**src/rtl/hazard_stall_ctrl.sv**
```systemverilog
// Load-use, branch-operand and mul/div hazard detection for a 5-stage pipeline.
// Stall outputs are combinational; the load scoreboard, mul/div busy flag and stall counter are registered.
module hazard_stall_ctrl #(
  parameter int AW       = 5,
  parameter int LOAD_LAT = 1,
  parameter int CNT_W    = 16
) (
  input  logic             clk,
  input  logic             rst_n,
  input  logic             id_valid,
  input  logic [5:0]       id_op,
  input  logic [5:0]       id_func,
  input  logic [AW-1:0]    id_rs,
  input  logic [AW-1:0]    id_rt,
  input  logic             id_use_rs,
  input  logic             id_use_rt,
  input  logic             ex_valid,
  input  logic             ex_memread,
  input  logic             ex_regwrite,
  input  logic [AW-1:0]    ex_dst,
  input  logic             md_done,
  input  logic             flush,
  output logic             pc_write,
  output logic             if_id_write,
  output logic             ctrl_pass,
  output logic             md_start,
  output logic             md_busy,
  output logic             stall_active,
  output logic [CNT_W-1:0] stall_cnt
);

  logic is_br_rsrt;
  logic is_br;
  logic is_md;
  logic rs_chk;
  logic rt_chk;
  logic ex_hit;
  logic ex_load_hit;
  logic ex_alu_hit;
  logic load_alu_hit;
  logic load_br_hit;
  logic md_hazard;
  logic stall;
  logic unused_func_bits;

  logic             slot_v_reg   [1:LOAD_LAT];
  logic [AW-1:0]    slot_d_reg   [1:LOAD_LAT];
  logic             slot_hit     [1:LOAD_LAT];
  logic             md_busy_reg;
  logic [CNT_W-1:0] stall_cnt_reg;

  // Decode: branches resolved in ID versus everything else.
  assign is_br_rsrt = (id_op[5:1] == 5'b00010);
  assign is_br      = is_br_rsrt
                    | (id_op[5:2] == 4'b0001)
                    | (id_op == 6'b000001)
                    | ((id_op == 6'b000000) & (id_func[5:3] == 3'b001));
  assign is_md      = (id_op == 6'b000000)
                    & ((id_func[5:3] == 3'b010) | (id_func[5:3] == 3'b011));
  assign unused_func_bits = ^id_func[2:0];

  // rs-only branches ignore rt even if the decoder flags it; $0 never hazards.
  assign rs_chk = id_use_rs & (id_rs != '0);
  assign rt_chk = id_use_rt & (id_rt != '0) & (is_br_rsrt | ~is_br);

  assign ex_hit      = ex_valid & (ex_dst != '0)
                     & ((rs_chk & (id_rs == ex_dst)) | (rt_chk & (id_rt == ex_dst)));
  assign ex_load_hit = ex_hit & ex_memread;
  assign ex_alu_hit  = ex_hit & ex_regwrite & ~ex_memread;

  for (genvar gi = 1; gi <= LOAD_LAT; gi++) begin : g_slot
    assign slot_hit[gi] = slot_v_reg[gi]
                        & ((rs_chk & (id_rs == slot_d_reg[gi]))
                         | (rt_chk & (id_rt == slot_d_reg[gi])));
  end

  // ALU consumers wait until age LOAD_LAT; branches also wait out that age.
  always_comb begin
    load_alu_hit = ex_load_hit;
    load_br_hit  = ex_load_hit;
    for (int a = 1; a <= LOAD_LAT; a++) begin
      if (slot_hit[a]) begin
        load_br_hit = 1'b1;
        if (a < LOAD_LAT) load_alu_hit = 1'b1;
      end
    end
  end

  assign md_hazard = is_md & md_busy_reg & ~md_done;
  assign stall     = id_valid & ~flush
                   & ((~is_br & load_alu_hit)
                    | (is_br & (load_br_hit | ex_alu_hit))
                    | md_hazard);

  assign pc_write     = ~stall;
  assign if_id_write  = ~stall;
  assign ctrl_pass    = ~stall;
  assign stall_active = stall;
  assign md_start     = id_valid & ~flush & is_md & ~stall;
  assign md_busy      = md_busy_reg;
  assign stall_cnt    = stall_cnt_reg;

  always_ff @(posedge clk or negedge rst_n) begin
    if (!rst_n) begin
      for (int k = 1; k <= LOAD_LAT; k++) begin
        slot_v_reg[k] <= 1'b0;
        slot_d_reg[k] <= '0;
      end
    end else begin
      slot_v_reg[1] <= ex_valid & ex_memread & (ex_dst != '0);
      slot_d_reg[1] <= ex_dst;
      for (int k = 2; k <= LOAD_LAT; k++) begin
        slot_v_reg[k] <= slot_v_reg[k-1];
        slot_d_reg[k] <= slot_d_reg[k-1];
      end
    end
  end

  // A new issue wins over a completion landing in the same cycle.
  always_ff @(posedge clk or negedge rst_n) begin
    if (!rst_n) begin
      md_busy_reg <= 1'b0;
    end else if (md_start) begin
      md_busy_reg <= 1'b1;
    end else if (md_done) begin
      md_busy_reg <= 1'b0;
    end
  end

  always_ff @(posedge clk or negedge rst_n) begin
    if (!rst_n) begin
      stall_cnt_reg <= '0;
    end else if (stall && (stall_cnt_reg != '1)) begin
      stall_cnt_reg <= stall_cnt_reg + CNT_W'(1);
    end
  end

endmodule

```
**config.mk**
```make
export PLATFORM = asap7
export DESIGN_NAME = hazard_stall_ctrl
export DESIGN_NICKNAME = d
export VERILOG_FILES = /design/src/rtl/hazard_stall_ctrl.sv
export SDC_FILE = /design/constraint.sdc
export NUM_CORES = 1
export LEC_CHECK = 0
export BUFFER_PORTS_ARGS = -buffer_cell BUFx4_ASAP7_75t_R
export CAP_MARGIN = 10
export CELL_PAD_IN_SITES_DETAIL_PLACEMENT = 0
export CELL_PAD_IN_SITES_GLOBAL_PLACEMENT = 1
export CORE_AREA = 1 1 10.9 7.2
export CORNER = TC
export CTS_CLUSTER_DIAMETER = 15
export DETAILED_ROUTE_END_ITERATION = 7
export DIE_AREA = 0 0 11.9 8.2
export PLACE_DENSITY = 0.78
export SLEW_MARGIN = 20
export SYNTH_ARGS = -nofsm -noshare
export SYNTH_HDL_FRONTEND = slang
export SYNTH_SLANG_ARGS = --single-unit
```
**constraint.sdc**
```tcl
# times in ps, capacitances in fF
create_clock -name clk -period 480 [get_ports clk]
set_clock_uncertainty 15 [all_clocks]
set_input_delay 24 -clock clk [delete_from_list [all_inputs] [get_ports clk]]
set_output_delay 24 -clock clk [all_outputs]
set_load 2 [all_outputs]
```
**asap7_excerpts/config.mk**
```make
# From asap7/config.mk (excerpt)
# The design's config.mk overrides what is set with ?=.
export DONT_USE_CELLS          = *x1p*_ASAP7* *xp*_ASAP7*
export DONT_USE_CELLS          += SDF* ICG*
export IO_PLACER_H             ?= M4
export IO_PLACER_V             ?= M5
export PLACE_DENSITY ?= 0.60
export MIN_ROUTING_LAYER       ?= M2
export MIN_CLK_ROUTING_LAYER   ?= M4
export MAX_ROUTING_LAYER       ?= M7
```
**asap7_excerpts/tech.lef**
```lef
# From asap7/lef/asap7_tech_1x_201209.lef (excerpt)
LAYER M2
  TYPE ROUTING ;
  DIRECTION HORIZONTAL ;
  WIDTH 0.018 ;
  PITCH 0.045 0.036 ;
END M2
LAYER M3
  TYPE ROUTING ;
  DIRECTION VERTICAL ;
  PITCH 0.036 ;
  WIDTH 0.018 ;
END M3
LAYER M4
  TYPE ROUTING ;
  DIRECTION HORIZONTAL ;
  PITCH 0.048 ;
  WIDTH 0.024 ;
END M4
LAYER M5
  TYPE ROUTING ;
  DIRECTION VERTICAL ;
  PITCH 0.048 ;
  WIDTH 0.024 ;
END M5
LAYER M6
  TYPE ROUTING ;
  DIRECTION HORIZONTAL ;
  PITCH 0.064 ;
  WIDTH 0.032 ;
END M6
LAYER M7
  TYPE ROUTING ;
  DIRECTION VERTICAL ;
  PITCH 0.064 ;
  WIDTH 0.032 ;
  TYPE ROUTING ;
  DIRECTION VERTICAL ;
END M7
# From asap7/lef/asap7sc7p5t_28_R_1x_220121a.lef (excerpt)
SITE asap7sc7p5t
  CLASS CORE ;
  SIZE 0.054 BY 0.270 ;
END asap7sc7p5t
```
**asap7_excerpts/setRC.tcl**
```tcl
# From asap7/setRC.tcl (excerpt)
# kohm/um and fF/um, for estimates until the routed wires are extracted.
set_layer_rc -layer M2 -resistance 4.62311E-02 -capacitance 1.84542E-01
set_layer_rc -layer M3 -resistance 3.63251E-02 -capacitance 1.53955E-01
set_layer_rc -layer M4 -resistance 2.03083E-02 -capacitance 1.89434E-01
set_layer_rc -layer M5 -resistance 1.93005E-02 -capacitance 1.71593E-01
set_layer_rc -layer M6 -resistance 1.18619E-02 -capacitance 1.76146E-01
set_layer_rc -layer M7 -resistance 1.25311E-02 -capacitance 1.47030E-01
set_wire_rc -signal -resistance 3.23151E-02 -capacitance 1.73323E-01
set_wire_rc -clock -resistance 5.13971E-02 -capacitance 1.44549E-01
```
**asap7_excerpts/cells.lib**
```liberty
/* Parts of the Liberty data used for synthesis and timing (excerpt, values as in the source). It
   holds, for a selection of cell families, the type with the most instances after synthesis. It
   also covers part of the worst setup path after layout. Delay tables are given for some arcs of
   that path, cut to the rows and columns near its slews and loads. Where several tables fit an
   arc's edges, the slowest sets its delay; tables that set no delay on this path are left out. All
   files have the units and conditions of the first. Everything else is left out. */
/* asap7/lib/NLDM/asap7sc7p5t_INVBUF_RVT_TT_nldm_220122.lib.gz */
library (asap7sc7p5t_INVBUF_RVT_TT_nldm_211120) {
  delay_model : table_lookup;
  capacitive_load_unit (1,ff);
  leakage_power_unit : "1pW";
  time_unit : "1ps";
  voltage_unit : "1V";
  nom_temperature : 25;
  nom_voltage : 0.7;
  operating_conditions (PVT_0P7V_25C) {
    process : 1;
    temperature : 25;
    voltage : 0.7;
  }
  cell (INVx1_ASAP7_75t_R) {
    area : 0.04374;
    leakage_power () {
      value : 51.1588;
    }
    pin (Y) {
      direction : output;
      function : "!A";
    }
    pin (A) {
      direction : input;
      capacitance : 0.619928;
    }
  }
}
/* asap7/lib/NLDM/asap7sc7p5t_SEQ_RVT_TT_nldm_220123.lib */
library (asap7sc7p5t_SEQ_RVT_TT_nldm_220123) {
  lu_table_template (delay_template_7x7) {
    variable_1 : input_net_transition;
    variable_2 : total_output_net_capacitance;
  }
  cell (DFFASRHQNx1_ASAP7_75t_R) {
    area : 0.37908;
    leakage_power () {
      value : 288.555;
    }
    pin (QN) {
      direction : output;
      function : "IQN";
      timing () {
        related_pin : "CLK";
        timing_sense : non_unate;
        timing_type : rising_edge;
        cell_fall (delay_template_7x7) {
          index_1 ("20, 40, 80");
          index_2 ("1.44, 2.88, 5.76");
          values ( \
            "63.2169, 72.3062, 85.7377", \
            "68.8819, 77.9739, 91.4094", \
            "77.1001, 86.1947, 99.6339" \
          );
        }
      }
    }
    pin (CLK) {
      direction : input;
      capacitance : 0.462899;
    }
    pin (D) {
      direction : input;
      capacitance : 0.561679;
    }
    pin (RESETN) {
      direction : input;
      capacitance : 0.73979;
    }
    pin (SETN) {
      direction : input;
      capacitance : 1.07945;
    }
    ff (IQN,IQNN) {
      clear : "!SETN";
      clocked_on : "CLK";
      next_state : "!D";
      preset : "!RESETN";
    }
  }
}
/* asap7/lib/NLDM/asap7sc7p5t_SIMPLE_RVT_TT_nldm_211120.lib.gz */
library (asap7sc7p5t_SIMPLE_RVT_TT_nldm_211120) {
  lu_table_template (delay_template_7x7_x1) {
    variable_1 : input_net_transition;
    variable_2 : total_output_net_capacitance;
  }
  cell (AND4x2_ASAP7_75t_R) {
    area : 0.11664;
    pin (Y) {
      direction : output;
      function : "(A * B * C * D)";
      timing () {
        related_pin : "D";
        timing_sense : positive_unate;
        timing_type : combinational;
        cell_fall (delay_template_7x7_x1) {
          index_1 ("40, 80");
          index_2 ("1.44, 2.88");
          values ( \
            "30.5664, 33.6247", \
            "39.774, 43.0429" \
          );
        }
      }
    }
    pin (A) {
      direction : input;
      capacitance : 0.594102;
    }
    pin (B) {
      direction : input;
      capacitance : 0.551155;
    }
    pin (C) {
      direction : input;
      capacitance : 0.548683;
    }
    pin (D) {
      direction : input;
      capacitance : 0.565816;
    }
  }
  cell (OR2x2_ASAP7_75t_R) {
    area : 0.08748;
    pin (Y) {
      direction : output;
      function : "(A) + (B)";
      timing () {
        related_pin : "B";
        timing_sense : positive_unate;
        timing_type : combinational;
        cell_fall (delay_template_7x7_x1) {
          index_1 ("20, 40");
          index_2 ("1.44, 2.88");
          values ( \
            "27.3217, 30.7461", \
            "33.2661, 36.7419" \
          );
        }
      }
    }
    pin (A) {
      direction : input;
      capacitance : 0.506717;
    }
    pin (B) {
      direction : input;
      capacitance : 0.520764;
    }
  }
  cell (OR5x1_ASAP7_75t_R) {
    area : 0.11664;
    pin (Y) {
      direction : output;
      function : "(A) + (B) + (C) + (D) + (E)";
      timing () {
        related_pin : "E";
        timing_sense : positive_unate;
        timing_type : combinational;
        cell_fall (delay_template_7x7_x1) {
          index_1 ("40, 80");
          index_2 ("0.72, 1.44");
          values ( \
            "51.6454, 56.1852", \
            "56.4926, 61.1164" \
          );
        }
      }
    }
    pin (A) {
      direction : input;
      capacitance : 0.516661;
    }
    pin (B) {
      direction : input;
      capacitance : 0.469667;
    }
    pin (C) {
      direction : input;
      capacitance : 0.468006;
    }
    pin (D) {
      direction : input;
      capacitance : 0.468636;
    }
    pin (E) {
      direction : input;
      capacitance : 0.505944;
    }
  }
  cell (XNOR2x2_ASAP7_75t_R) {
    area : 0.16038;
    leakage_power () {
      value : 236.537;
    }
    pin (Y) {
      direction : output;
      function : "(A * B) + (!A * !B)";
      timing () {
        related_pin : "B";
        timing_sense : negative_unate;
        timing_type : combinational;
        when : "!A";
        cell_rise (delay_template_7x7_x1) {
          index_1 ("5, 10, 20");
          index_2 ("1.44, 2.88");
          values ( \
            "28.2009, 31.5034", \
            "29.7374, 33.0178", \
            "32.7222, 36.0274" \
          );
        }
      }
    }
    pin (A) {
      direction : input;
      capacitance : 0.972655;
    }
    pin (B) {
      direction : input;
      capacitance : 0.940348;
    }
  }
}
```
# ---- Cells and area after synthesis, for the excerpt's cell types
# lib_cell count total_area_um2
set synth_cells_by_type {}
lappend synth_cells_by_type {INVx1 27 1.181}
lappend synth_cells_by_type {DFFASRHQNx1 23 8.719}
lappend synth_cells_by_type {XNOR2x2 13 2.085}
lappend synth_cells_by_type {AND4x2 6 0.700}
lappend synth_cells_by_type {OR2x2 3 0.262}
lappend synth_cells_by_type {OR5x1 1 0.117}
lappend synth_cells_by_type {{other types (28)} 81 9.710}
lappend synth_cells_by_type {{all cells} 154 22.774}

# ---- Slew, load and delay along the final worst setup path
# With extracted wires. A load is pins plus wire; the timer also models wire resistance, so a delay can differ from the table's value at that load.
dict set report layout_path_start {
  path_type {register to register}
  launch_clk_at_ps 49.7
}
# lib_cell pins edges wire_delay_in_ps input_transition_ps output_load_fF cell_delay_ps
set layout_path_arcs {}
lappend layout_path_arcs {DFFASRHQNx1 {CLK -> QN} {rise -> fall} 0.0 41.0 3.59 81.4}
lappend layout_path_arcs {OR5x1 {E -> Y} {fall -> fall} 0.3 43.8 1.23 55.3}
lappend layout_path_arcs {OR4x1 {D -> Y} {fall -> fall} 0.1 20.0 1.81 45.2}
lappend layout_path_arcs {OR2x2 {B -> Y} {fall -> fall} 0.4 22.6 1.82 28.9}
lappend layout_path_arcs {OR3x1 {C -> Y} {fall -> fall} 0.2 13.2 1.75 34.5}
lappend layout_path_arcs {OR4x1 {D -> Y} {fall -> fall} 0.2 20.0 2.53 48.5}
lappend layout_path_arcs {OR3x2 {C -> Y} {fall -> fall} 0.2 27.4 11.57 60.8}
lappend layout_path_arcs {AND4x2 {D -> Y} {fall -> fall} 0.6 50.9 0.91 31.9}
lappend layout_path_arcs {XNOR2x2 {B -> Y} {fall -> rise} 0.0 9.1 0.60 27.5}
dict set report layout_capture {
  arrival_ps 465.9
  required_ps 498.9
  path_slack_ps 33.0
}

==> flow_metrics.tcl <==
set metrics [dict create \
    power.density_mw_per_mm2 3314 \
    grt_pass1_wl_um 730 \
    cts_setup_buffers 0 \
    clock_latency_ps 50 \
    required_ps 499 \
    ys_seq_elements 23 \
    reg2reg_slack_ps 33 \
    crit_chain "OR5x1 > OR4x1 > OR2x2 > OR3x1 > OR4x1 > OR3x2 > AND4x2 > XNOR2x2" \
    final_area_um2 32.35 \
    drcViolationCount 0 \
    place.gp.congestion 0.4880 \
    grt_max_degree 24 \
    comb_power_share_pct 26.4 \
    cts_buffer_depth 2 \
    die_h_um 8.200 \
    critical-path-slowest-cell "DFFASRHQNx1" \
    numCtsBuffers 3 \
    wl_per_cell_um 1.520 \
    placed_cell_area_um2 30.33 \
    p_int_w 0.00007816 \
    ant_nets 0 \
    wirelength_um 453 \
    p_seq_share_pct 43.3 \
    cp_max_fo 13 \
    vias 1713 \
    tightest_slew_ps 101.6 \
    grt_pass1_vias 1644 \
    min_period_ps 447.0 \
    timing.critical_path.mode_cell "OR4x1" \
    ys_seq_area_share_pct 38.28 \
    fp.dieW_um 11.90 \
    tritoncts "done" \
    synthTopCellsByArea "DFFASRHQNx1, XNOR2x2, XNOR2x1, XOR2x2, INVx1" \
    h-tree-depth 1 \
    synth_top_area_cell "DFFASRHQNx1" \
    crit_path_end_kind "flop" \
    critPathKind "reg -> reg" \
    dr_wl_m3_um 174 \
    initial_core_util_pct 39.01 \
    wl_m2_um 191 \
    area_delta_synth_final_pct 42.06 \
    timing.final.crit_share_pct 93.12 \
    nFillCells 327 \
    vias_per_cell 5.748 \
    start_kind "flop" \
    hold_class "in -> async" \
    yosysWarnings 1 \
    pin_count 59 \
    overflow 0 \
    p_total_w 0.0001072 \
    core_area_um2 58.38 \
    row_count 22 \
    finalSetupTns_ps 0 \
    async_flop_share_pct 100.0 \
    p_leak_nw 29.32 \
    synth_cells 154 \
    synth_ff_type "DFFASRHQNx1" \
    drtIter0Drc 31 \
    syn_avg_cell_area_um2 0.1479 \
    setup-violations-final 0 \
    io_buffers 55 \
    final_util_pct 55.42 \
    hold_violations 0 \
    route.m4.wl_um 46 \
    layout.nets 292 \
    yosysTopAreaCellShare_pct 38.28 \
    largest_reg_flops 16 \
    syn_area_um2 22.77 \
    grt_usage_pct 5.828 \
    maxSlewHeadroom_pct 68.24 \
    synth_cell_type_count 34 \
    cts_root_buffer "BUFx2" \
    ir_worst_vdd_uv 1494 \
    drive_above_1_share_pct 53.94 \
    clk_pin_slew_ps 41 \
    p_sw_share_pct 27.07 \
    rsz0062_at_grt "false" \
    power_switching_w 0.00002903 \
    fmax_mhz 2237 \
    antennaDiodeCount 0 \
    die_area_um2 97.58 \
    worstPathArrival_ps 466 \
    cts.sinks 23 \
    slowest_delay_ps 81 \
    clockPowerShare_pct 30.3 \
    cap_violations 0 \
    drv_slew 0 \
    status "complete, no violations" \
    drt_pass1_iterations 3 \
    dp_hpwl_um 357.7 \
]
[cell usage after synthesis, types with 2 or more instances]
cell,instances
XNOR2x1,10
AND2x2,2
NOR2x1,9
BUFx2,2
OR4x1,7
AND4x2,6
AND5x1,2
DFFASRHQNx1,23
OR3x1,3
OR2x2,3
AND3x1,3
XOR2x2,10
OA21x2,7
AND4x1,4
XNOR2x2,13
AND3x2,6
INVx1,27
[cell families (layout without fill, tap and decap cells)]
| kind of cell | after synthesis | count (layout) | synth area share (%) |
|---|---|---|---|
| AOI/OAI and AO/OA | 14 | 14 | 7.554 |
| buffers and inverters | 33 | 111 | 7.554 |
| other | 1 | 23 | 0.1921 |
| xor gates and xnor gates | 33 | 33 | 23.88 |
| DFF | 23 | 23 | 38.28 |
| and+or+nand+nor | 50 | 50 | 22.54 |
[stage by stage]
step                setup slack [ps]  cells  hold WS, ps
finish                         33.01    298        5.393
CTS                            34.48    298        5.091
detailed placement             39.69    272        21.71
global route                   24.60    298        6.872
floorplan                      58.02    176       -12.16
global placement               42.27    272        21.54
[layout make-up]
class	instances	area [µm²]	share of cell area, %
sequential	23	8.719	26.95
tie	23	1.006	3.110
multi-input combinational	97	12.29	37.99
timing repair buffer	79	7.392	22.85
inverter	28	1.239	3.831
tap	44	1.283	3.966
clock buffer	4	0.4228	1.307
[critical path, delay by kind of cell (launching register included)]
family	cells	cell delay, ps
xor gates and xnor gates	1	28
DFF	1	81
and+or+nand+nor	7	305
[metal layers]
metal | global-route usage [%] | share of wire (%)
M4 | 2.922 | 10
M5 | 3.009 | 9.1
M6 | 0 | 0
M2 | 14.62 | 42
M3 | 8.712 | 38
M7 | 0 | 0
[power groups by stage]
stage / clock, W / sequential [W] / combinational (W)
5_1_grt: 0.0000348 / 0.0000465 / 0.0000295
4_1_cts: 0.0000335 / 0.0000464 / 0.0000283
3_3_place_gp: 0 / 0.0000481 / 0.0000254
3_5_place_dp: 0 / 0.0000481 / 0.0000254
2_1_floorplan: 0 / 0.0000480 / 0.0000135
6_report: 0.0000325 / 0.0000465 / 0.0000283
[final timing paths]
| path | from | endpoint | depth (start not counted) |
|---|---|---|---|
| max in group asynchronous | rst_n | md_busy$_DFFE_PN0P_ | 3 |
| min reg2reg | stall_cnt[6]$_DFFE_PN0P_ | stall_cnt[6]$_DFFE_PN0P_ | 1 |
| max reg2reg | stall_cnt[0]$_DFFE_PN0P_ | stall_cnt[11]$_DFFE_PN0P_ | 8 |
| min | rst_n | stall_cnt[0]$_DFFE_PN0P_ | 3 |
| max | stall_cnt[0]$_DFFE_PN0P_ | stall_cnt[11]$_DFFE_PN0P_ | 8 |
| min in group clk | ex_valid | slot_v_reg$_DFF_PN0_ | 4 |
[what timing repair did]
| action | CTS | global route |
|---|---|---|
| hold buffers | 22 | 0 |
| gates resized for setup | 0 | 0 |
| hold endpoints to repair | 30 | 0 |
[cells in the final DEF (no fill, tap or decap)]
master / Yosys / routed
BUFx4: 1 / 55
INVx1: 27 / 27
BUFx2: 2 / 25
DFFASRHQNx1: 23 / 23
TIEHIx1: 1 / 23
XNOR2x2: 13 / 13
XOR2x2: 10 / 10
XNOR2x1: 10 / 10
NOR2x1: 9 / 9
OR4x1: 7 / 7
OA21x2: 7 / 7
AND3x2: 6 / 6
AND4x2: 6 / 6
AND4x1: 4 / 4
AND3x1: 3 / 3
OR3x1: 3 / 3
OR2x2: 3 / 3
AND2x2: 2 / 2
AND5x1: 2 / 2
BUFx3: 1 / 2
INVx2: 1 / 1
OA31x2: 1 / 1
OAI21x1: 1 / 1
OA211x2: 1 / 1
AO31x2: 1 / 1
AO32x1: 1 / 1
OR5x1: 1 / 1
OR3x2: 1 / 1
OR4x2: 1 / 1
NAND3x2: 1 / 1
AO21x1: 1 / 1
NAND2x1: 1 / 1
AOI21x1: 1 / 1
BUFx10: 0 / 1
Note: power is estimated with default switching activity, not from simulation.
